Note: the PDK is modified. The flow below ran on IHP SG13G2 with a modified .lib file, in which the cells' delays, pin capacitances and power were randomly rescaled. The results are therefore not those of the original IHP SG13G2. The other PDK files (.lef, .gds, wire RC) are unchanged.

$ cat src/rtl/layer_composer_ctrl_pkg.sv
// Shared definitions for the pixel composer sequencing logic: state encoding,
// default raster size and counter width helpers.
package vpu_compose_pkg;

  typedef enum logic [1:0] {
    ST_IDLE       = 2'd0,
    ST_REQ        = 2'd1,
    ST_WAIT_FETCH = 2'd2,
    ST_COMPOSE    = 2'd3
  } state_e;

  localparam int DEF_H_ACTIVE = 640;
  localparam int DEF_V_ACTIVE = 480;

  function automatic int xw(input int h_active);
    return (h_active > 1) ? $clog2(h_active) : 1;
  endfunction

  function automatic int yw(input int v_active);
    return (v_active > 1) ? $clog2(v_active) : 1;
  endfunction

endpackage

$ cat src/rtl/layer_composer_ctrl_raster_counter.sv
// Raster position counter: x wraps at end of line and bumps y, last flags the
// final pixel of the frame, clr returns to the origin.
module raster_counter
  import vpu_compose_pkg::*;
#(
  parameter int H_ACTIVE = DEF_H_ACTIVE,
  parameter int V_ACTIVE = DEF_V_ACTIVE,
  parameter int XW       = xw(H_ACTIVE),
  parameter int YW       = yw(V_ACTIVE)
) (
  input  logic          clk,
  input  logic          rst,
  input  logic          clr,
  input  logic          adv,
  output logic [XW-1:0] x,
  output logic [YW-1:0] y,
  output logic          last
);

  logic [XW-1:0] x_q, x_d;
  logic [YW-1:0] y_q, y_d;
  logic          x_end, y_end;

  assign x_end = (x_q == XW'(H_ACTIVE - 1));
  assign y_end = (y_q == YW'(V_ACTIVE - 1));

  always_comb begin
    x_d = x_q;
    y_d = y_q;
    if (clr) begin
      x_d = '0;
      y_d = '0;
    end else if (adv) begin
      if (x_end) begin
        x_d = '0;
        y_d = y_end ? '0 : y_q + 1'b1;
      end else begin
        x_d = x_q + 1'b1;
      end
    end
  end

  always_ff @(posedge clk) begin
    if (rst) begin
      x_q <= '0;
      y_q <= '0;
    end else begin
      x_q <= x_d;
      y_q <= y_d;
    end
  end

  assign x    = x_q;
  assign y    = y_q;
  assign last = x_end & y_end;

endmodule

$ cat src/rtl/layer_composer_ctrl.sv
// Per-pixel sequencer: BG pop, parallel sprite-layer fetch, compose commit.
// Optional fetch watchdog under LAYER_COMPOSER_FETCH_TIMEOUT_EN.
module layer_composer_ctrl
  import vpu_compose_pkg::*;
#(
  parameter int H_ACTIVE = DEF_H_ACTIVE,
  parameter int V_ACTIVE = DEF_V_ACTIVE,
  parameter int N_LAYERS = 2
`ifdef LAYER_COMPOSER_FETCH_TIMEOUT_EN
  , parameter int TIMEOUT_CYCLES = 64
`endif
) (
  input  logic                        clk,
  input  logic                        rst,
  input  logic                        frame_start,
  input  logic                        sprites_ready,
  input  logic                        bg_valid,
  output logic                        bg_rdreq,
  input  logic [N_LAYERS-1:0]         layer_en,
  output logic [N_LAYERS-1:0]         fetch_start,
  input  logic [N_LAYERS-1:0]         fetch_done,
  output logic [N_LAYERS-1:0]         layer_ok,
  input  logic                        wrfull,
  output logic                        pc_enable,
  output logic                        wrreq,
  output logic [xw(H_ACTIVE)-1:0]     pixel_x,
  output logic [yw(V_ACTIVE)-1:0]     pixel_y,
  output logic                        frame_done,
  output logic                        busy
`ifdef LAYER_COMPOSER_FETCH_TIMEOUT_EN
  , output logic                      fetch_timeout
`endif
);

  state_e                state_q, state_d;
  logic [N_LAYERS-1:0]   active_q, active_d;
  logic [N_LAYERS-1:0]   done_q, done_d;
  logic [N_LAYERS-1:0]   layer_ok_q, layer_ok_d;
  logic                  resync_q, resync_d;
  logic [N_LAYERS-1:0]   hit;
  logic                  r_clr, r_adv, r_last;

`ifdef LAYER_COMPOSER_FETCH_TIMEOUT_EN
  localparam int TW = (TIMEOUT_CYCLES > 1) ? $clog2(TIMEOUT_CYCLES) : 1;
  logic [TW-1:0] tmr_q, tmr_d;
  logic          to_q, to_d;
`endif

  raster_counter #(
    .H_ACTIVE (H_ACTIVE),
    .V_ACTIVE (V_ACTIVE)
  ) u_raster (
    .clk  (clk),
    .rst  (rst),
    .clr  (r_clr),
    .adv  (r_adv),
    .x    (pixel_x),
    .y    (pixel_y),
    .last (r_last)
  );

  // Lanes that were not launched this pixel can never complete it.
  assign hit = done_q | (fetch_done & active_q);

  always_comb begin
    state_d     = state_q;
    active_d    = active_q;
    done_d      = done_q;
    layer_ok_d  = '0;
    resync_d    = resync_q;
    bg_rdreq    = 1'b0;
    fetch_start = '0;
    pc_enable   = 1'b0;
    wrreq       = 1'b0;
    frame_done  = 1'b0;
    r_clr       = 1'b0;
    r_adv       = 1'b0;
`ifdef LAYER_COMPOSER_FETCH_TIMEOUT_EN
    tmr_d       = tmr_q;
    to_d        = to_q;
`endif
    unique case (state_q)
      ST_IDLE: begin
        if (frame_start || sprites_ready) state_d = ST_REQ;
        if (frame_start) r_clr = 1'b1;
      end
      ST_REQ: begin
        if (!wrfull && bg_valid) begin
          bg_rdreq    = 1'b1;
          fetch_start = layer_en;
          active_d    = layer_en;
          done_d      = '0;
          state_d     = (layer_en == '0) ? ST_COMPOSE : ST_WAIT_FETCH;
`ifdef LAYER_COMPOSER_FETCH_TIMEOUT_EN
          tmr_d       = TW'(TIMEOUT_CYCLES - 1);
`endif
        end
      end
      ST_WAIT_FETCH: begin
        done_d = hit;
        if (hit == active_q) begin
          state_d    = ST_COMPOSE;
          layer_ok_d = hit;
        end
`ifdef LAYER_COMPOSER_FETCH_TIMEOUT_EN
        else if (tmr_q == '0) begin
          state_d    = ST_COMPOSE;
          layer_ok_d = hit;
          to_d       = 1'b1;
        end else begin
          tmr_d = tmr_q - 1'b1;
        end
`endif
      end
      ST_COMPOSE: begin
        layer_ok_d = layer_ok_q;
        if (!wrfull) begin
          pc_enable  = 1'b1;
          wrreq      = 1'b1;
          layer_ok_d = '0;
          state_d    = ST_REQ;
          // A pending resync restarts the raster but never drops to IDLE.
          if (resync_q) begin
            r_clr      = 1'b1;
            resync_d   = 1'b0;
            frame_done = r_last;
          end else begin
            r_adv = 1'b1;
            if (r_last) begin
              frame_done = 1'b1;
              state_d    = ST_IDLE;
            end
          end
        end
      end
      default: state_d = ST_IDLE;
    endcase
    if (frame_start && (state_q != ST_IDLE)) resync_d = 1'b1;
  end

  always_ff @(posedge clk) begin
    if (rst) begin
      state_q    <= ST_IDLE;
      active_q   <= '0;
      done_q     <= '0;
      layer_ok_q <= '0;
      resync_q   <= 1'b0;
    end else begin
      state_q    <= state_d;
      active_q   <= active_d;
      done_q     <= done_d;
      layer_ok_q <= layer_ok_d;
      resync_q   <= resync_d;
    end
  end

`ifdef LAYER_COMPOSER_FETCH_TIMEOUT_EN
  always_ff @(posedge clk) begin
    if (rst) begin
      tmr_q <= '0;
      to_q  <= 1'b0;
    end else begin
      tmr_q <= tmr_d;
      to_q  <= to_d;
    end
  end

  assign fetch_timeout = to_q;
`endif

  assign layer_ok = layer_ok_q;
  assign busy     = (state_q != ST_IDLE);

endmodule

$ cat config.mk
export PLATFORM = ihp-sg13g2
export DESIGN_NAME = layer_composer_ctrl
export DESIGN_NICKNAME = d
export VERILOG_FILES = /design/src/rtl/layer_composer_ctrl_pkg.sv /design/src/rtl/layer_composer_ctrl_raster_counter.sv /design/src/rtl/layer_composer_ctrl.sv
export SDC_FILE = /design/constraint.sdc
export NUM_CORES = 1
export LEC_CHECK = 0
export BUFFER_PORTS_ARGS = -buffer_cell sg13g2_buf_1
export CORE_MARGIN = 24
export CORE_UTILIZATION = 35
export CTS_CLUSTER_SIZE = 5
export DETAILED_ROUTE_END_ITERATION = 12
export GPL_ROUTABILITY_DRIVEN = 0
export LIB_FILES = /design/modified/sg13g2_stdcell_typ_1p20V_25C.lib
export SETUP_SLACK_MARGIN = 0.4
export SLEW_MARGIN = 5
export SYNTH_ARGS = -nofsm -noshare
export SYNTH_HDL_FRONTEND = slang
export SYNTH_SLANG_ARGS = --single-unit
export TNS_END_PERCENT = 1
$ cat constraint.sdc
create_clock -name clk -period 3.5 [get_ports clk]
set_input_delay 0 -clock clk [delete_from_list [all_inputs] [get_ports clk]]
set_output_delay 0 -clock clk [all_outputs]
set_load 0.01 [all_outputs]
$ cat ihp-sg13g2_excerpts/config.mk
# From ihp-sg13g2/config.mk (excerpt)
# The design's config.mk overrides what is set with ?=.
export DONT_USE_CELLS += \
sg13g2_lgcp_1 \
sg13g2_sighold \
sg13g2_slgcp_1 \
sg13g2_dfrbp_2
export MIN_ROUTING_LAYER    ?= Metal2
export MAX_ROUTING_LAYER    ?= Metal5
$ cat ihp-sg13g2_excerpts/tech.lef
# From ihp-sg13g2/lef/sg13g2_tech.lef (excerpt)
LAYER Metal1
  TYPE ROUTING ;
  DIRECTION HORIZONTAL ;
  PITCH 0.42 ;
  WIDTH 0.16 ;
END Metal1
LAYER Metal2
  TYPE ROUTING ;
  DIRECTION VERTICAL ;
  PITCH 0.48 ;
  WIDTH 0.20 ;
END Metal2
LAYER Metal3
  TYPE ROUTING ;
  DIRECTION HORIZONTAL ;
  PITCH 0.42 ;
  WIDTH 0.20 ;
END Metal3
LAYER Metal4
  TYPE ROUTING ;
  DIRECTION VERTICAL ;
  PITCH 0.48 ;
  WIDTH 0.20 ;
END Metal4
LAYER Metal5
  TYPE ROUTING ;
  DIRECTION HORIZONTAL ;
  PITCH 0.42 ;
  WIDTH 0.20 ;
END Metal5
# From ihp-sg13g2/lef/sg13g2_stdcell.lef (excerpt)
SITE CoreSite
  CLASS CORE ;
  SIZE 0.48 BY 3.78 ;
END CoreSite
$ cat ihp-sg13g2_excerpts/setRC.tcl
# From ihp-sg13g2/setRC.tcl (excerpt)
# Resistance in kohm and capacitance in pF, per um of wire. Final timing uses extracted values instead.
set_layer_rc -layer Metal2 -resistance 2.53519E-03 -capacitance 1.69121E-04
set_layer_rc -layer Metal3 -resistance 1.54329E-03 -capacitance 1.82832E-04
set_layer_rc -layer Metal4 -resistance 6.31424E-04 -capacitance 1.66454E-04
set_layer_rc -layer Metal5 -resistance 6.84051E-04 -capacitance 8.57431E-05
set_wire_rc -signal -resistance 2.07259E-03 -capacitance 1.73072E-04
set_wire_rc -clock -resistance 2.48603E-03 -capacitance 1.44812E-04
$ cat ihp-sg13g2_excerpts/modified/cells.lib
/* modified .lib (not the original values) */
/* An excerpt, not the whole library; the values are the modified ones that the flow read. It holds,
   for a selection of cell families, the type with the most total area after synthesis of run 1.
   Some cells of the worst setup path after synthesis of run 1 are included. Some of that path's
   arcs have their delay table, with only the index points near the path's slews and loads. Further
   tables are examples, with their first few index points only. Everything else is left out. */
/* /design/modified/sg13g2_stdcell_typ_1p20V_25C.lib (modified) */
library (sg13g2_stdcell_typ_1p20V_25C) {
  delay_model : table_lookup;
  capacitive_load_unit (1,pf);
  leakage_power_unit : "1pW";
  time_unit : "1ns";
  voltage_unit : "1V";
  nom_voltage : 1.2;
  power_lut_template (POWER_7x7ds1) {
    variable_1 : input_transition_time;
    variable_2 : total_output_net_capacitance;
  }
  lu_table_template (TIMING_DELAY_7x7ds1) {
    variable_1 : input_net_transition;
    variable_2 : total_output_net_capacitance;
  }
  power_lut_template (passive_POWER_7x1ds1) {
    variable_1 : input_transition_time;
  }
  cell (sg13g2_a21oi_1) {
    area : 9.072;
    cell_leakage_power : 96.1607;
    pin (Y) {
      direction : "output";
      function : "!((A1*A2)+B1)";
      timing () {
        related_pin : "A2";
        timing_sense : negative_unate;
        timing_type : combinational;
        cell_fall (TIMING_DELAY_7x7ds1) {
          index_1 ("0.0966, 0.174");
          index_2 ("0.001, 0.0234");
          values ( \
            "0.0906565, 0.219479", \
            "0.11432, 0.259904" \
          );
        }
      }
      internal_power () {
        related_pin : "B1";
        rise_power (POWER_7x7ds1) {
          index_1 ("0.0186, 0.0966, 0.174");
          index_2 ("0.001, 0.0234");
          values ( \
            "0.00200635, 0.00240666", \
            "0.00195317, 0.00218401", \
            "0.00209094, 0.00211552" \
          );
        }
      }
    }
    pin (A1) {
      direction : "input";
      capacitance : 0.00397837;
    }
    pin (A2) {
      direction : "input";
      capacitance : 0.00402533;
    }
    pin (B1) {
      direction : "input";
      capacitance : 0.00379934;
    }
  }
  cell (sg13g2_and3_1) {
    area : 12.7008;
    cell_leakage_power : 241.992;
    pin (X) {
      direction : "output";
      function : "(A*B*C)";
      timing () {
        related_pin : "A";
        timing_sense : positive_unate;
        timing_type : combinational;
        cell_rise (TIMING_DELAY_7x7ds1) {
          index_1 ("0.0186, 0.0966");
          index_2 ("0.001, 0.0234, 0.039");
          values ( \
            "0.0665263, 0.122476, 0.155009", \
            "0.090058, 0.146385, 0.179131" \
          );
        }
      }
    }
    pin (A) {
      direction : "input";
      capacitance : 0.00291608;
    }
    pin (B) {
      direction : "input";
      capacitance : 0.00289157;
    }
    pin (C) {
      direction : "input";
      capacitance : 0.00290085;
    }
  }
  cell (sg13g2_buf_1) {
    area : 7.2576;
    cell_leakage_power : 130.174;
    pin (X) {
      direction : "output";
      function : "A";
      timing () {
        related_pin : "A";
        timing_sense : positive_unate;
        timing_type : combinational;
        cell_rise (TIMING_DELAY_7x7ds1) {
          index_1 ("0.0186, 0.0966");
          index_2 ("0.001, 0.0234, 0.039");
          values ( \
            "0.057653, 0.133765, 0.184314", \
            "0.0962502, 0.173104, 0.223735" \
          );
        }
      }
    }
    pin (A) {
      direction : "input";
      capacitance : 0.00348562;
    }
  }
  cell (sg13g2_dfrbpq_1) {
    area : 48.9888;
    cell_leakage_power : 633.04;
    pin (Q) {
      direction : "output";
      function : "IQ";
      timing () {
        related_pin : "CLK";
        timing_sense : non_unate;
        timing_type : rising_edge;
        cell_rise (TIMING_DELAY_7x7ds1) {
          index_1 ("0.0186, 0.0966");
          index_2 ("0.039, 0.0648");
          values ( \
            "0.219844, 0.279496", \
            "0.251601, 0.310956" \
          );
        }
      }
    }
    pin (CLK) {
      direction : "input";
      capacitance : 0.00407143;
      internal_power () {
        rise_power (passive_POWER_7x1ds1) {
          index_1 ("0.0186, 0.0966, 0.174");
          values ( \
            "0.00961072, 0.00927463, 0.0092976" \
          );
        }
      }
    }
    pin (D) {
      direction : "input";
      capacitance : 0.00208684;
    }
    pin (RESET_B) {
      direction : "input";
      capacitance : 0.00747739;
    }
    ff (IQ,IQN) {
      clear : "RESET_B'";
      clocked_on : "CLK";
      next_state : "D";
    }
  }
  cell (sg13g2_inv_1) {
    area : 5.4432;
    cell_leakage_power : 71.1936;
    pin (Y) {
      direction : "output";
      function : "!(A)";
      timing () {
        related_pin : "A";
        timing_sense : negative_unate;
        timing_type : combinational;
        cell_rise (TIMING_DELAY_7x7ds1) {
          index_1 ("0.0186, 0.0966, 0.174");
          index_2 ("0.001, 0.0234, 0.039");
          values ( \
            "0.0250889, 0.103574, 0.156327", \
            "0.0485967, 0.155402, 0.210257", \
            "0.0603403, 0.196457, 0.257709" \
          );
        }
      }
    }
    pin (A) {
      direction : "input";
      capacitance : 0.0030395;
    }
  }
  cell (sg13g2_nand3_1) {
    area : 9.072;
    cell_leakage_power : 113.34;
    pin (Y) {
      direction : "output";
      function : "!(A*B*C)";
    }
    pin (A) {
      direction : "input";
      capacitance : 0.00383009;
    }
    pin (B) {
      direction : "input";
      capacitance : 0.00400262;
    }
    pin (C) {
      direction : "input";
      capacitance : 0.0039623;
    }
  }
  cell (sg13g2_nand3b_1) {
    area : 12.7008;
    pin (Y) {
      direction : "output";
      function : "!(!A_N*B*C)";
      timing () {
        related_pin : "B";
        timing_sense : negative_unate;
        timing_type : combinational;
        cell_fall (TIMING_DELAY_7x7ds1) {
          index_1 ("0.0966, 0.174");
          index_2 ("0.001, 0.0234, 0.039");
          values ( \
            "0.069684, 0.194308, 0.274965", \
            "0.0842937, 0.221054, 0.303199" \
          );
        }
      }
    }
    pin (A_N) {
      direction : "input";
      capacitance : 0.002956;
    }
    pin (B) {
      direction : "input";
      capacitance : 0.00395421;
    }
    pin (C) {
      direction : "input";
      capacitance : 0.00397649;
    }
  }
  cell (sg13g2_nor2_1) {
    area : 7.2576;
    cell_leakage_power : 82.0943;
    pin (Y) {
      direction : "output";
      function : "!(A+B)";
      internal_power () {
        related_pin : "B";
        rise_power (POWER_7x7ds1) {
          index_1 ("0.0186, 0.0966, 0.174");
          index_2 ("0.001, 0.0234, 0.039");
          values ( \
            "0.0021685, 0.0025741, 0.00257653", \
            "0.00208752, 0.0023282, 0.00236268", \
            "0.00223711, 0.00230673, 0.00232521" \
          );
        }
      }
    }
    pin (A) {
      direction : "input";
      capacitance : 0.00450021;
    }
    pin (B) {
      direction : "input";
      capacitance : 0.00432021;
    }
  }
  cell (sg13g2_nor3_2) {
    area : 16.3296;
    pin (Y) {
      direction : "output";
      function : "!(A+B+C)";
      timing () {
        related_pin : "B";
        timing_sense : negative_unate;
        timing_type : combinational;
        cell_rise (TIMING_DELAY_7x7ds1) {
          index_1 ("0.174, 0.3294");
          index_2 ("0.001, 0.0468");
          values ( \
            "0.0716254, 0.224026", \
            "0.0840537, 0.258526" \
          );
        }
      }
    }
    pin (A) {
      direction : "input";
      capacitance : 0.00852434;
    }
    pin (B) {
      direction : "input";
      capacitance : 0.00851266;
    }
    pin (C) {
      direction : "input";
      capacitance : 0.00824634;
    }
  }
  cell (sg13g2_o21ai_1) {
    area : 9.072;
    cell_leakage_power : 193.759;
    pin (Y) {
      direction : "output";
      function : "!((A1+A2)*B1)";
      timing () {
        related_pin : "A2";
        timing_sense : negative_unate;
        timing_type : combinational;
        cell_rise (TIMING_DELAY_7x7ds1) {
          index_1 ("0.0966, 0.174, 0.3294");
          index_2 ("0.001, 0.0234, 0.039");
          values ( \
            "0.0993241, 0.284751, 0.406479", \
            "0.122652, 0.324078, 0.446301", \
            "0.156308, 0.397186, 0.526612" \
          );
        }
      }
    }
    pin (A1) {
      direction : "input";
      capacitance : 0.00364127;
    }
    pin (A2) {
      direction : "input";
      capacitance : 0.00360785;
    }
    pin (B1) {
      direction : "input";
      capacitance : 0.0034664;
    }
  }
  cell (sg13g2_or3_1) {
    area : 12.7008;
    cell_leakage_power : 215.804;
    pin (X) {
      direction : "output";
      function : "(A+B+C)";
      timing () {
        related_pin : "A";
        timing_sense : positive_unate;
        timing_type : combinational;
        cell_rise (TIMING_DELAY_7x7ds1) {
          index_1 ("0.0186, 0.0966");
          index_2 ("0.001, 0.0234, 0.039");
          values ( \
            "0.0781132, 0.159958, 0.212847", \
            "0.127585, 0.209907, 0.262748" \
          );
        }
      }
    }
    pin (A) {
      direction : "input";
      capacitance : 0.00295742;
    }
    pin (B) {
      direction : "input";
      capacitance : 0.0028815;
    }
    pin (C) {
      direction : "input";
      capacitance : 0.00273951;
    }
  }
  cell (sg13g2_tiehi) {
    area : 7.2576;
    cell_leakage_power : 55.1628;
    pin (L_HI) {
      direction : "output";
      function : "1";
    }
  }
  cell (sg13g2_xor2_1) {
    area : 14.5152;
    cell_leakage_power : 164.487;
    pin (X) {
      direction : "output";
      function : "(A^B)";
      timing () {
        related_pin : "A";
        timing_sense : non_unate;
        timing_type : combinational;
        cell_rise (TIMING_DELAY_7x7ds1) {
          index_1 ("0.0186, 0.0966, 0.174");
          index_2 ("0.001, 0.0234");
          values ( \
            "0.0522663, 0.169694", \
            "0.0777322, 0.199153", \
            "0.0933165, 0.223951" \
          );
        }
      }
    }
    pin (A) {
      direction : "input";
      capacitance : 0.00695178;
    }
    pin (B) {
      direction : "input";
      capacitance : 0.00621409;
    }
  }
}
The following results are with the modified .lib, not the original.
; ---- Word-level counts from Yosys, hierarchy flattened
; Index checks and enable logic that the tools add are counted.
[classes]
add_sub_neg = 2
n_eq_ne = 11
muxes = 35
bitwise = 3
reduce_logical = 15
[ops]
columns = operator, count
row1 = 1-bit two-way mux, 20
row2 = 2-bit two-way mux, 9
row3 = "10-bit by 1-bit adder with 10-bit output, second input constant", 1
row4 = "10-bit == test, second input constant", 1
row5 = 10-bit two-way mux, 1
row6 = "9-bit by 1-bit adder with 9-bit output, second input constant", 1
row7 = "9-bit == test, second input constant", 1
row8 = 9-bit two-way mux, 1
row9 = "2-bit inequality test, second input constant", 4
row10 = 2-bit case mux with 2 select lines, 2
row11 = 2-bit case mux with 4 select lines, 1
row12 = 2-bit AND reduction, 4
row13 = 2-bit nonzero test, 3
row14 = "2-bit == test, second input constant", 2
row15 = 2-bit logical NOT, 2
row16 = 4-bit AND reduction, 1
row17 = 2-bit AND, 1
row18 = "2-bit by 1-bit == test with 1-bit output, second input constant", 1
row19 = 2-bit == test, 1
row20 = 1-bit logical AND, 2
row21 = "2-bit by 1-bit inequality test with 1-bit output, second input constant", 1
row22 = 2-bit bitwise OR, 1
row23 = 1-bit case mux with 2 select lines, 1
row24 = 2-bit OR reduction, 1
row25 = 3 further kinds, 3
[word_totals]
ff_bits = 28
inputBits = 10
out_inout_bits = 28
wordCells = 73

; ---- Longest topological paths before layout
; Gate-level depths: netlist of run 1.
[depth]
ltp_word = 6
mapped_depth = 7
ltp_nobuf = 5

; ---- Cells and area by module
; A second synthesis of run 1 with hierarchy kept.
[hier_totals]
cells_unflattened = 188
hier_area_um2 = 2946.4
[modules_own_cells]
columns = mod, instances, cells_each, area_per_inst_um2, seq_area_each_um2
row1 = raster_counter, 1, 118, 1977.7, 930.8
row2 = layer_composer_ctrl, 1, 70, 968.7, 440.9

; ---- Worst setup path after synthesis of run 1
; OpenSTA, ideal clock, no wires.
[synth_path]
kind = register -> register
start = register state_q[1]
end = register u_raster.y_q[7], in the netlist u_raster.y[7]
setup_ns = 0.108
t_arrival_ns = 1.087
t_required_ns = 3.392
setup_slack_ns = 2.305
path_stages_with_launch = 6
n_path_buf = 0
period_less_slack_ns = 1.195
path_cell_list = dfrbpq_1 > nand3b_1 > nor3_2 > nand3_1 > o21ai_1 > a21oi_1
[synth_via]
elab_chain_len = 3
word_cells_on_any_way = 6
cone_classes = eq/ne: 1 / mux: 2 / reduce/logical: 3
[synth_rtl]
columns = item, line_no
row1 = from (decl), layer_composer_ctrl.sv:35  ; state_e state_q, state_d;
row2 = from (signal assigned), layer_composer_ctrl.sv:149  ; state_q <= state_d;
row3 = 2-bit == test / 2-bit logical NOT (equally long branches), layer_composer_ctrl.sv:82  ; unique case (state_q)
row4 = 1-bit case mux with 2 select lines / 1-bit two-way mux (equally long branches), layer_composer_ctrl.sv:82
row5 = 2-bit OR reduction (no line) / 2-bit AND reduction (equally long branches), n/a
row6 = to (signal assigned), layer_composer_ctrl_raster_counter.sv:49  ; y_q <= y_d;
row7 = to (decl), layer_composer_ctrl_raster_counter.sv:21  ; logic [YW-1:0] y_q, y_d;
; Parallel ways exist; a longest one is shown, timed or not.
; A chain may end at the register's enable or synchronous reset.

; ---- Worst setup path after layout of run 1
[layout_path]
start = register state_q[0]
end = register active_q[1]
[layout_via]
elab_chain_len = 2
[layout_rtl]
columns = item, line_no
row1 = 2-bit by 1-bit == test with 1-bit output, layer_composer_ctrl.sv:82
row2 = 2-bit AND reduction (no line), n/a
row3 = to (signal assigned), layer_composer_ctrl.sv:150  ; active_q <= active_d;
row4 = to (decl), layer_composer_ctrl.sv:36  ; logic [N_LAYERS-1:0] active_q, active_d;
; Every way passes these cells.

; ---- Use of the excerpt's cells after synthesis of run 1
[synth_cell_usage]
columns = lib_cell, count, total_area_um2
row1 = dfrbpq_1, 28, 1371.7
row2 = nor2_1, 23, 166.9
row3 = a21oi_1, 18, 163.3
row4 = xor2_1, 10, 145.2
row5 = nand3_1, 11, 99.8
row6 = o21ai_1, 9, 81.6
row7 = inv_1, 11, 59.9
row8 = and3_1, 3, 38.1
row9 = or3_1, 3, 38.1
row10 = nand3b_1, 2, 25.4
row11 = buf_1, 3, 21.8
row12 = nor3_2, 1, 16.3
row13 = tiehi, 1, 7.3
row14 = other types (14), 46, 471.7
row15 = total, 169, 2707.1

; ---- Cell delays on the worst setup path before layout of run 1
; OpenSTA, ideal clock, no wires.
[synth_launch]
kind = register -> register
launch_clock_arrival_ns = 0.0000
[synth_arcs]
columns = lib_cell, arc, edge_in_out, input_slew_ns, fanout, output_load_pF, cell_delay_ns, t_out_ns
row1 = dfrbpq_1, CLK->Q, rise->rise, 0.0000, 10, 0.0399, 0.2144, 0.2144
row2 = nand3b_1, B->Y, rise->fall, 0.1405, 6, 0.0253, 0.2196, 0.4340
row3 = nor3_2, B->Y, fall->rise, 0.2024, 10, 0.0422, 0.2144, 0.6484
row4 = nand3_1, C->Y, rise->fall, 0.2081, 5, 0.0178, 0.1902, 0.8386
row5 = o21ai_1, A2->Y, fall->rise, 0.1621, 1, 0.0041, 0.1465, 0.9851
row6 = a21oi_1, A2->Y, rise->fall, 0.1110, 1, 0.0021, 0.1016, 1.0866
[synth_path_end]
t_arrival_ns = 1.0866
t_required_ns = 3.3920
setup_slack_ns = 2.3053

The following results are with the modified .lib, not the original.
==> results of run 1 <==
[cell type report]
| class | count | area share |
|---|---|---|
| flip-flops and latches | 28 | 0.406 |
| multi-input cells | 124 | 0.364 |
| repair buffers | 52 | 0.131 |
| tie cells | 28 | 0.0602 |
| clock buffers | 5 | 0.0215 |
| inverters | 11 | 0.0177 |
[critical path, stage by stage, from the launching register on]
cell	delay (ns)
dfrbpq_1	0.19
buf_1	0.21
nand2b_1	0.11
nor3_1	0.30
nand2_1	0.14
a21oi_1	0.11
dlygate4sd3_1	0.45
[where the power goes]
part	internal [mW]	switching, mW	total [mW]
sequential	0.378	0.00382	0.382
combinational	0.0176	0.0301	0.0477
clock	0.0607	0.0857	0.147
total	0.457	0.120	0.577
[path summary, 6_finish.rpt]
check / endpoint / slack, ns / cells past startpoint
hold / removal: layer_ok[0] / 0.01 / 3
setup reg to reg: active_q[1] / 1.90 / 6
hold reg to reg: layer_ok[0] / 0.29 / 2
setup / recovery: active_q[1] / 1.90 / 6
[per-layer routing]
metal | track usage | wire, µm | vias up
Metal2 | 0.104 | 2820 | 572
Metal4 | 0 | 63 | 0
Metal3 | 0.0646 | 2330 | 20
Metal1 | - | - | 727
Metal5 | 0 | 0 | -
[sequential cells by signal, summed over array words and instances (netlist names)]
name / count
active_q: 2
resync_q: 1
state_q: 2
u_raster.y: 9
done_q: 2
u_raster.x: 10
layer_ok: 2
[metrics by stage]
stage,std cells,util,hold WS [ns],worst slack (ns)
floorplan,196,-,0.0841,2.31
global placement,236,0.437,0.223,2.09
detailed placement,236,0.437,0.232,1.96
CTS,248,0.462,0.00216,1.90
global route,248,0.462,0.0151,1.74
finish,248,0.462,0.0106,1.90
[what timing repair did]
item,in CTS,in global routing
resized for setup,0,0
endpoints found under the hold margin,6,0
setup buffers,0,0
hold buffers,7,0
[cells by family (layout without fill, tap and decap cells)]
family          after synthesis  count (layout)  share of synthesized area
simple gates                 81              81                      0.279
compound gates               30              30                      0.105
flops                        28              28                      0.507
buf+inv                      16              68                     0.0369
xor+xnor                     13              13                     0.0697
other cells                   1              28                    0.00268
[synth_stat cells (all sizes together)]
library cell	n
nand4	6
and3	3
and2	1
a21oi	18
nand2b	10
inv	11
nand3b	2
dfrbpq	28
and4	2
a221oi	1
xnor2	3
xor2	10
nor4	2
nor3	5
or4	1
nand2	9
o21ai	9
a21o	2
nor2b	3
buf	5
tiehi	1
nor2	23
nand3	11
or3	3
==> run summary, run 1 <==
FP Rows: 22
CTS Buf Count: 5
Seq/Total Area, Yosys: 0.507
Critical Path Fanout Max: 8
Fmax achieved: 0.624 GHz
post-synth cell types: 27
I/O pin count: 38
largest net degree at the start of global routing: 9
Worst Skew: 0.00445 ns
worst hold path type: in -> reg
CTS Root Cell: buf_4
Inserted Diodes: 0
Core Area: 7300 µm²
tap cells: 0
Total Die Area: 18500 µm²
RR Startpoint: state_q[0]
chip width: 136 µm
layout cell share with drive strength beyond 1: 0.0282
vias: 1319
area grow syn2layout: 24.7%
Post-DRT Antenna Nets: 0
outcome: completed
leading cell types in the layout, fill and taps excluded: buf_1 (45), dfrbpq_1 (28), tiehi (28)
Tot GR Track Use: 0.0409
Fin. Hold Viols: 0
Critical Path Sink Type: register
final count of pins violating max slew: 0
Post-route DRC: 0
Nets: 260
RSZ-0062 raised after global routing: no
Leakage Power: 251 nW
commonest non-fill, non-tap cell in the layout: buf_1
register area: 1370 µm²
drt wl/cell: 21.0 µm
Worst Path Required: 3.66 ns
vias per cell: 5.32
cell accounting for the most synthesized area: dfrbpq_1
max-fanout violation count: 0
first-pass GRT wire length: 8340 µm
worst vdd ir: 1.69 mV
total of max-cap violations: 0
Max-slew headroom: 0.822
# setup viols final: 0
Critical Path Start: state_q[0]
CTS tree: built
Design Area, Final: 3380 µm²
Pwr Density: 171 nW/µm²
fin crit period: 1.60 ns
number of global-route vias before repair: 1330
Initial DRT Pass Iterations: 4
CP Class: reg -> reg
top post-synthesis cells by area: dfrbpq_1 (51%), nor2_1 (6.2%), a21oi_1 (6.0%)
Initial DRC Count: 65
WP data arrival: 1.77 ns
startpoint types: register
Seq cells post-synth: 28
number of H-tree levels: 2
sum of negative setup slack: 0 ns
Remaining Overflow, GRT: 0
hold_sp: wrfull
CTS sink cnt: 28
Clock Latency Late Sink: 0.26 ns
syn avg cell area: 16.0 µm²
Warnings, synthesis: 1
fillers: 453
die height: 136 µm
Post-Syn Instances: 169
DP Area: 3190 µm²
Worst Tran Pin Value: 0.447 ns
initial antenna violation count: 0
Clock Path Buffers: 2
Pwr Total: 577 µW
Routed WL: 5210 µm
multi-input logic area: 1230 µm²
mapped cell area: 2710 µm²
# port buffers: 37
period utilisation layout: 0.458
Final HPWL DP: 4100 µm
Initial Util: 0.371
post-synth top area share: 0.507
Worst-path clk slew: 0.07 ns
Power figures use the tool's default switching activity.
==> run 2, diff against run 1 <==
ABC_AREA = 1   (was default)
clock period = 1.38 ns   (was 3.5 ns; I/O delays follow)
The following results are with the modified .lib, not the original.
==> run 2 against run 1 <==
  * Critical path depth is 3 higher
  * Fmax is 58% higher
  * Cell count is 16% higher
  * Area after synthesis is 2.9% higher
  * Via count is 10% higher
  * First-iteration DRC count is 9.2% lower
  * Combinational power grew to 4.0 times the previous value
  * Register-to-register slack worse by 1.5 ns
  * Non-clock buffer count is 4 higher
  * Critical endpoint is now u_raster.y[7]
  * Largest cell class unchanged
  * Highest routed layer unchanged
==> run summary, run 2 <==
hold endpoint: active_q[0]
worst hold path type: in -> reg
leading cell types in the layout, fill and taps excluded: buf_1 (50), nor2_1 (46), tiehi (28)
WL Metal3: 2360 µm
RR Startpoint: state_q[1]
Clk pwr share: 0.239
number of global-route vias before repair: 1456
worst vdd ir: 3.21 mV
Metal2 WL: 3020 µm
fin crit period: 1.02 ns
worst hold slack: 0.0161 ns
drt wl/cell: 19.3 µm
CP Class: reg -> reg
CTS tree: built
max-fanout violation count: 0
die height: 137 µm
top post-synthesis cells by area: dfrbpq_1 (49%), nor2_1 (13%), nor3_1 (9.1%)
post-synth cell types: 23
hold_sp: layer_en[0]
sum of negative setup slack: 0 ns
Inserted Diodes: 0
CTS Buf Count: 5
DP Area: 3250 µm²
Clock Latency Late Sink: 0.25 ns
Nets: 300
Final HPWL DP: 4470 µm
Fin. Hold Viols: 0
total of max-cap violations: 0
Post-DRT Antenna Nets: 0
area grow syn2layout: 27.6%
Worst-path clk slew: 0.07 ns
Tot GR Track Use: 0.0406
Post-synth top cells: nor2_1 (50), dfrbpq_1 (28), nor3_1 (28)
vias per cell: 5.05
Worst Tran Pin Value: 0.177 ns
# port buffers: 37
Routed WL: 5550 µm
period utilisation layout: 0.737
Seq cells post-synth: 28
Remaining Overflow, GRT: 0
vias: 1454
Total Die Area: 18800 µm²
cell accounting for the most synthesized area: dfrbpq_1
syn avg cell area: 13.7 µm²
Worst Skew: 0.00467 ns
routed wl Metal4: 176 µm
NetSw: 355 µW
Fmax achieved: 0.983 GHz
Initial Util: 0.377
Pwr Total: 1.55 mW
number of H-tree levels: 2
tap cells: 0
Pwr Density: 436 nW/µm²
Post-Syn Instances: 203
layout cell share with drive strength beyond 1: 0.135
worst hold path cell count: 4
RR Endpoint: u_raster.y[7]
Clock Path Buffers: 2
internal power: 1.19 mW
post-synth top area share: 0.493
Initial DRT Pass Iterations: 4
worst reg-to-reg setup slack: 0.36 ns
Core Area: 7380 µm²
Leakage Power: 245 nW
Warnings, synthesis: 1
Critical Path Fanout Max: 8
Seq/Total Area, Yosys: 0.493
Sequential Power Share: 0.636
Initial DRC Count: 59
CTS Root Cell: buf_4
mapped cell area: 2790 µm²
Design Area, Final: 3550 µm²
largest net degree at the start of global routing: 9
first-pass GRT wire length: 8840 µm
# setup viols final: 0
chip width: 137 µm
outcome: completed
commonest non-fill, non-tap cell in the layout: buf_1
Critical Path Sink Type: register
Sw Ratio: 0.230
Max-slew headroom: 0.929
initial antenna violation count: 0
I/O pin count: 38
FP Rows: 22
Post-route DRC: 0
RSZ-0062 raised after global routing: yes
CTS sink cnt: 28
number of flip-flops in the largest register: 10
Gate power share: 0.125
WP data arrival: 1.17 ns
Worst R2R Path Depth: 9
Worst Path Required: 1.53 ns
most common cell in the netlist: nor2_1
startpoint types: register
final count of pins violating max slew: 0
Top FF cell, synth: dfrbpq_1
-- run 2: repair_timing --
item / in CTS / in global routing
setup endpoints to repair: 21 / 24
setup buffers: 10 / 3
endpoints found under the hold margin: 4 / 0
hold buffers: 2 / 0
gates resized for setup: 19 / 7
pin swaps: 2 / 3
-- run 2: layout make-up --
type	instances	area (µm²)
timing repair buffer	56	457
fill	459	3830
clock buffer	5	72.6
tie	28	203
inverter	21	122
multi-input combinational	150	1320
sequential	28	1380
-- run 2: logic make-up (layout without fill, tap and decap cells) --
kind of cell	Yosys count	after routing	share of synthesized area
AOI/OAI and AO/OA	7	7	0.0234
and+or+nand+nor	143	143	0.429
other	1	28	0.00261
DFF	28	28	0.493
buffers and inverters	24	82	0.0521
-- run 2: power by group through the flow --
stage | sequential [mW] | clock [mW] | combinational, mW
5_1_grt | 0.983 | 0.415 | 0.220
2_1_floorplan | 1.00 | 0 | 0.127
4_1_cts | 0.983 | 0.386 | 0.189
3_3_place_gp | 1.00 | 0 | 0.168
6_report | 0.985 | 0.370 | 0.193
3_5_place_dp | 1.01 | 0 | 0.167
-- run 2: through the flow --
stage	setup slack, ns	std cells	utilization
floorplan	0.431	230	-
global placement	0.322	268	0.440
detailed placement	0.275	268	0.440
CTS	0.386	285	0.475
global route	0.320	288	0.481
finish	0.363	288	0.481
-- run 2: layer usage --
metal   global-route usage  vias up  share of wire
Metal1                   -      813              -
Metal2               0.102      608           0.54
Metal3              0.0641       33           0.43
Metal4                   0        0          0.032
Metal5                   0        -              0
-- run 2: worst max-delay path, cell delays in order (launching register included) --
cell	delay [ns]
dfrbpq_2	0.19
nand2_2	0.06
nor2_2	0.09
nand2_2	0.10
nor3_2	0.12
buf_8	0.13
nand2_1	0.07
nor2_1	0.06
nor2_1	0.03
nor3_1	0.05
-- run 2: worst max path at each step --
stage | start | to | slack (ns) | cells past startpoint
6_report | state_q[1] | u_raster.y[7] | 0.36 | 9
3_5_place_dp | state_q[1] | u_raster.y[7] | 0.27 | 9
2_1_floorplan | state_q[1] | u_raster.y[3] | 0.43 | 8
4_1_cts | u_raster.x[2] | u_raster.y[8] | 0.39 | 10
3_3_place_gp | state_q[1] | u_raster.y[8] | 0.32 | 10
5_1_grt | state_q[1] | u_raster.y[8] | 0.32 | 10
==> run 3, diff against run 2 <==
clock period = 0.95 ns   (was 1.38 ns; I/O delays follow)
The following results are with the modified .lib, not the original.
==> run 3 against run 2 <==
  * Sequential cell count stayed put
  * Register-to-register slack worse by 0.44 ns
  * Via count is 2.3% higher
  * Utilization is 6.8 points higher
  * Worst setup slack worse by 0.44 ns
  * Fmax is 0.77% lower
  * The run now ends with negative hold slack, negative setup slack unresolved
  * Clock skew is 0.0019 ns higher
  * Clock power is 48% higher
  * Die area stayed put
  * Final area is 14% higher
  * Sequential share of layout area is 4.2 points lower
  * Global-route usage is 0.083 points higher
==> run summary, run 3 (synthesized netlist as in run 2, its figures left out) <==
number of global-route vias before repair: 1545
Worst Tran Pin Value: 0.243 ns
Crit path top cell by count: nor2_1
CTS Buf Count: 5
leading cell types in the layout, fill and taps excluded: nor2_1 (44), tiehi (28), buf_1 (27)
Tot GR Track Use: 0.0414
Post-DRT Antenna Nets: 0
Worst path slowest cell: dfrbpq_2
Initial DRT Pass Iterations: 4
crit path cell chain: nand2_2, nor2_2, nand2_2, buf_1, nor2b_2, nand3_1, nor2_1, nor2_1, nor2_1, nor2b_1
Final HPWL DP: 4510 µm
largest net degree at the start of global routing: 9
layout cell share with drive strength beyond 1: 0.332
Total Die Area: 18800 µm²
WL Metal3: 2430 µm
initial antenna violation count: 0
post-route setup slack: -0.0747 ns
WP data arrival: 1.20 ns
Fin. Hold Viols: 1
FP Rows: 22
Design Area, Final: 4050 µm²
Remaining Overflow, GRT: 0
chip width: 137 µm
Clock Path Buffers: 2
vias per cell: 4.89
CTS sink cnt: 28
sum of negative setup slack: -0.250 ns
number of H-tree levels: 2
Post-CTS Hold Fix Bufs: 1
CP Class: reg -> reg
fin crit period: 1.02 ns
startpoint types: register
commonest non-fill, non-tap cell in the layout: nor2_1
Leakage Power: 230 nW
Critical Path Fanout Max: 4
Initial Util: 0.377
# setup viols final: 8
Max stage delay on crit path: 0.19 ns
CTS tree: built
Inst Count DP: 292
Metal2 WL: 3120 µm
CTS Root Cell: buf_4
total of max-cap violations: 0
Core Area: 7380 µm²
first-pass GRT wire length: 8990 µm
failing checks: negative hold slack, negative setup slack
number of flip-flops in the largest register: 10
Max-slew headroom: 0.903
Critical Path Sink Type: register
area grow syn2layout: 45.5%
period utilisation layout: 1.08
Pwr Total: 2.40 mW
Clock Latency Late Sink: 0.26 ns
max-fanout violation count: 0
# port buffers: 37
vias: 1488
Worst-path clk slew: 0.07 ns
drt wl/cell: 18.8 µm
worst hold slack: -0.00601 ns
Routed WL: 5710 µm
Worst Path Required: 1.12 ns
Pwr Density: 592 nW/µm²
Post-route DRC: 0
Fmax achieved: 0.976 GHz
DP Area: 3460 µm²
worst hold path type: in -> reg
Initial DRC Count: 83
Final Non-Filler Cells: 304
DP Worst Slack: -0.00947 ns
Nets: 314
Worst Skew: 0.00660 ns
final count of pins violating max slew: 0
Inserted Diodes: 0
worst vdd ir: 3.09 mV
outcome: finished, violations left
routed wl Metal4: 149 µm
final core utilization: 0.549
I/O pin count: 38
die height: 137 µm
RSZ-0062 raised after global routing: yes
tap cells: 0
-- run 3: report_power, final --
part / total, mW / internal (mW) / switching [mW]
clock network: 0.546 / 0.230 / 0.316
registers: 1.43 / 1.41 / 0.0206
logic: 0.419 / 0.195 / 0.224
total: 2.40 / 1.84 / 0.560
-- run 3: critical path, delay by kind of cell, from the launching register on --
family	cells	cell delay [ns]
buffers and inverters	1	0.11
DFF	1	0.19
and+or+nand+nor	9	0.64
-- run 3: worst paths after layout --
kind / from / endpoint / slack [ns] / cells past startpoint
setup / recovery: state_q[0] / u_raster.x[9] / -0.07 / 10
hold / removal: layer_en[0] / active_q[0] / -0.006 / 4
setup reg to reg: state_q[0] / u_raster.x[9] / -0.07 / 10
hold reg to reg: u_raster.y[4] / u_raster.y[4] / 0.28 / 2
-- run 3: layout make-up --
cell class                 count  area [µm²]
clock inverter                 2        10.9
sequential                    28        1400
fill                         447        3330
tie                           28         203
inverter                      21         132
multi-input combinational    150        1370
timing repair buffer          70         860
clock buffer                   5        72.6
-- run 3: repair_timing --
action                                  CTS  global route
setup buffers                             2             2
pin swaps                                 4             4
resized for setup                        64            33
endpoints found under the setup margin   56            56
hold endpoints to repair                  3             2
-- run 3: layer usage --
metal	share of wire	global-route usage
Metal2	0.55	0.106
Metal3	0.43	0.0647
Metal4	0.026	0
Metal5	0.00035	0
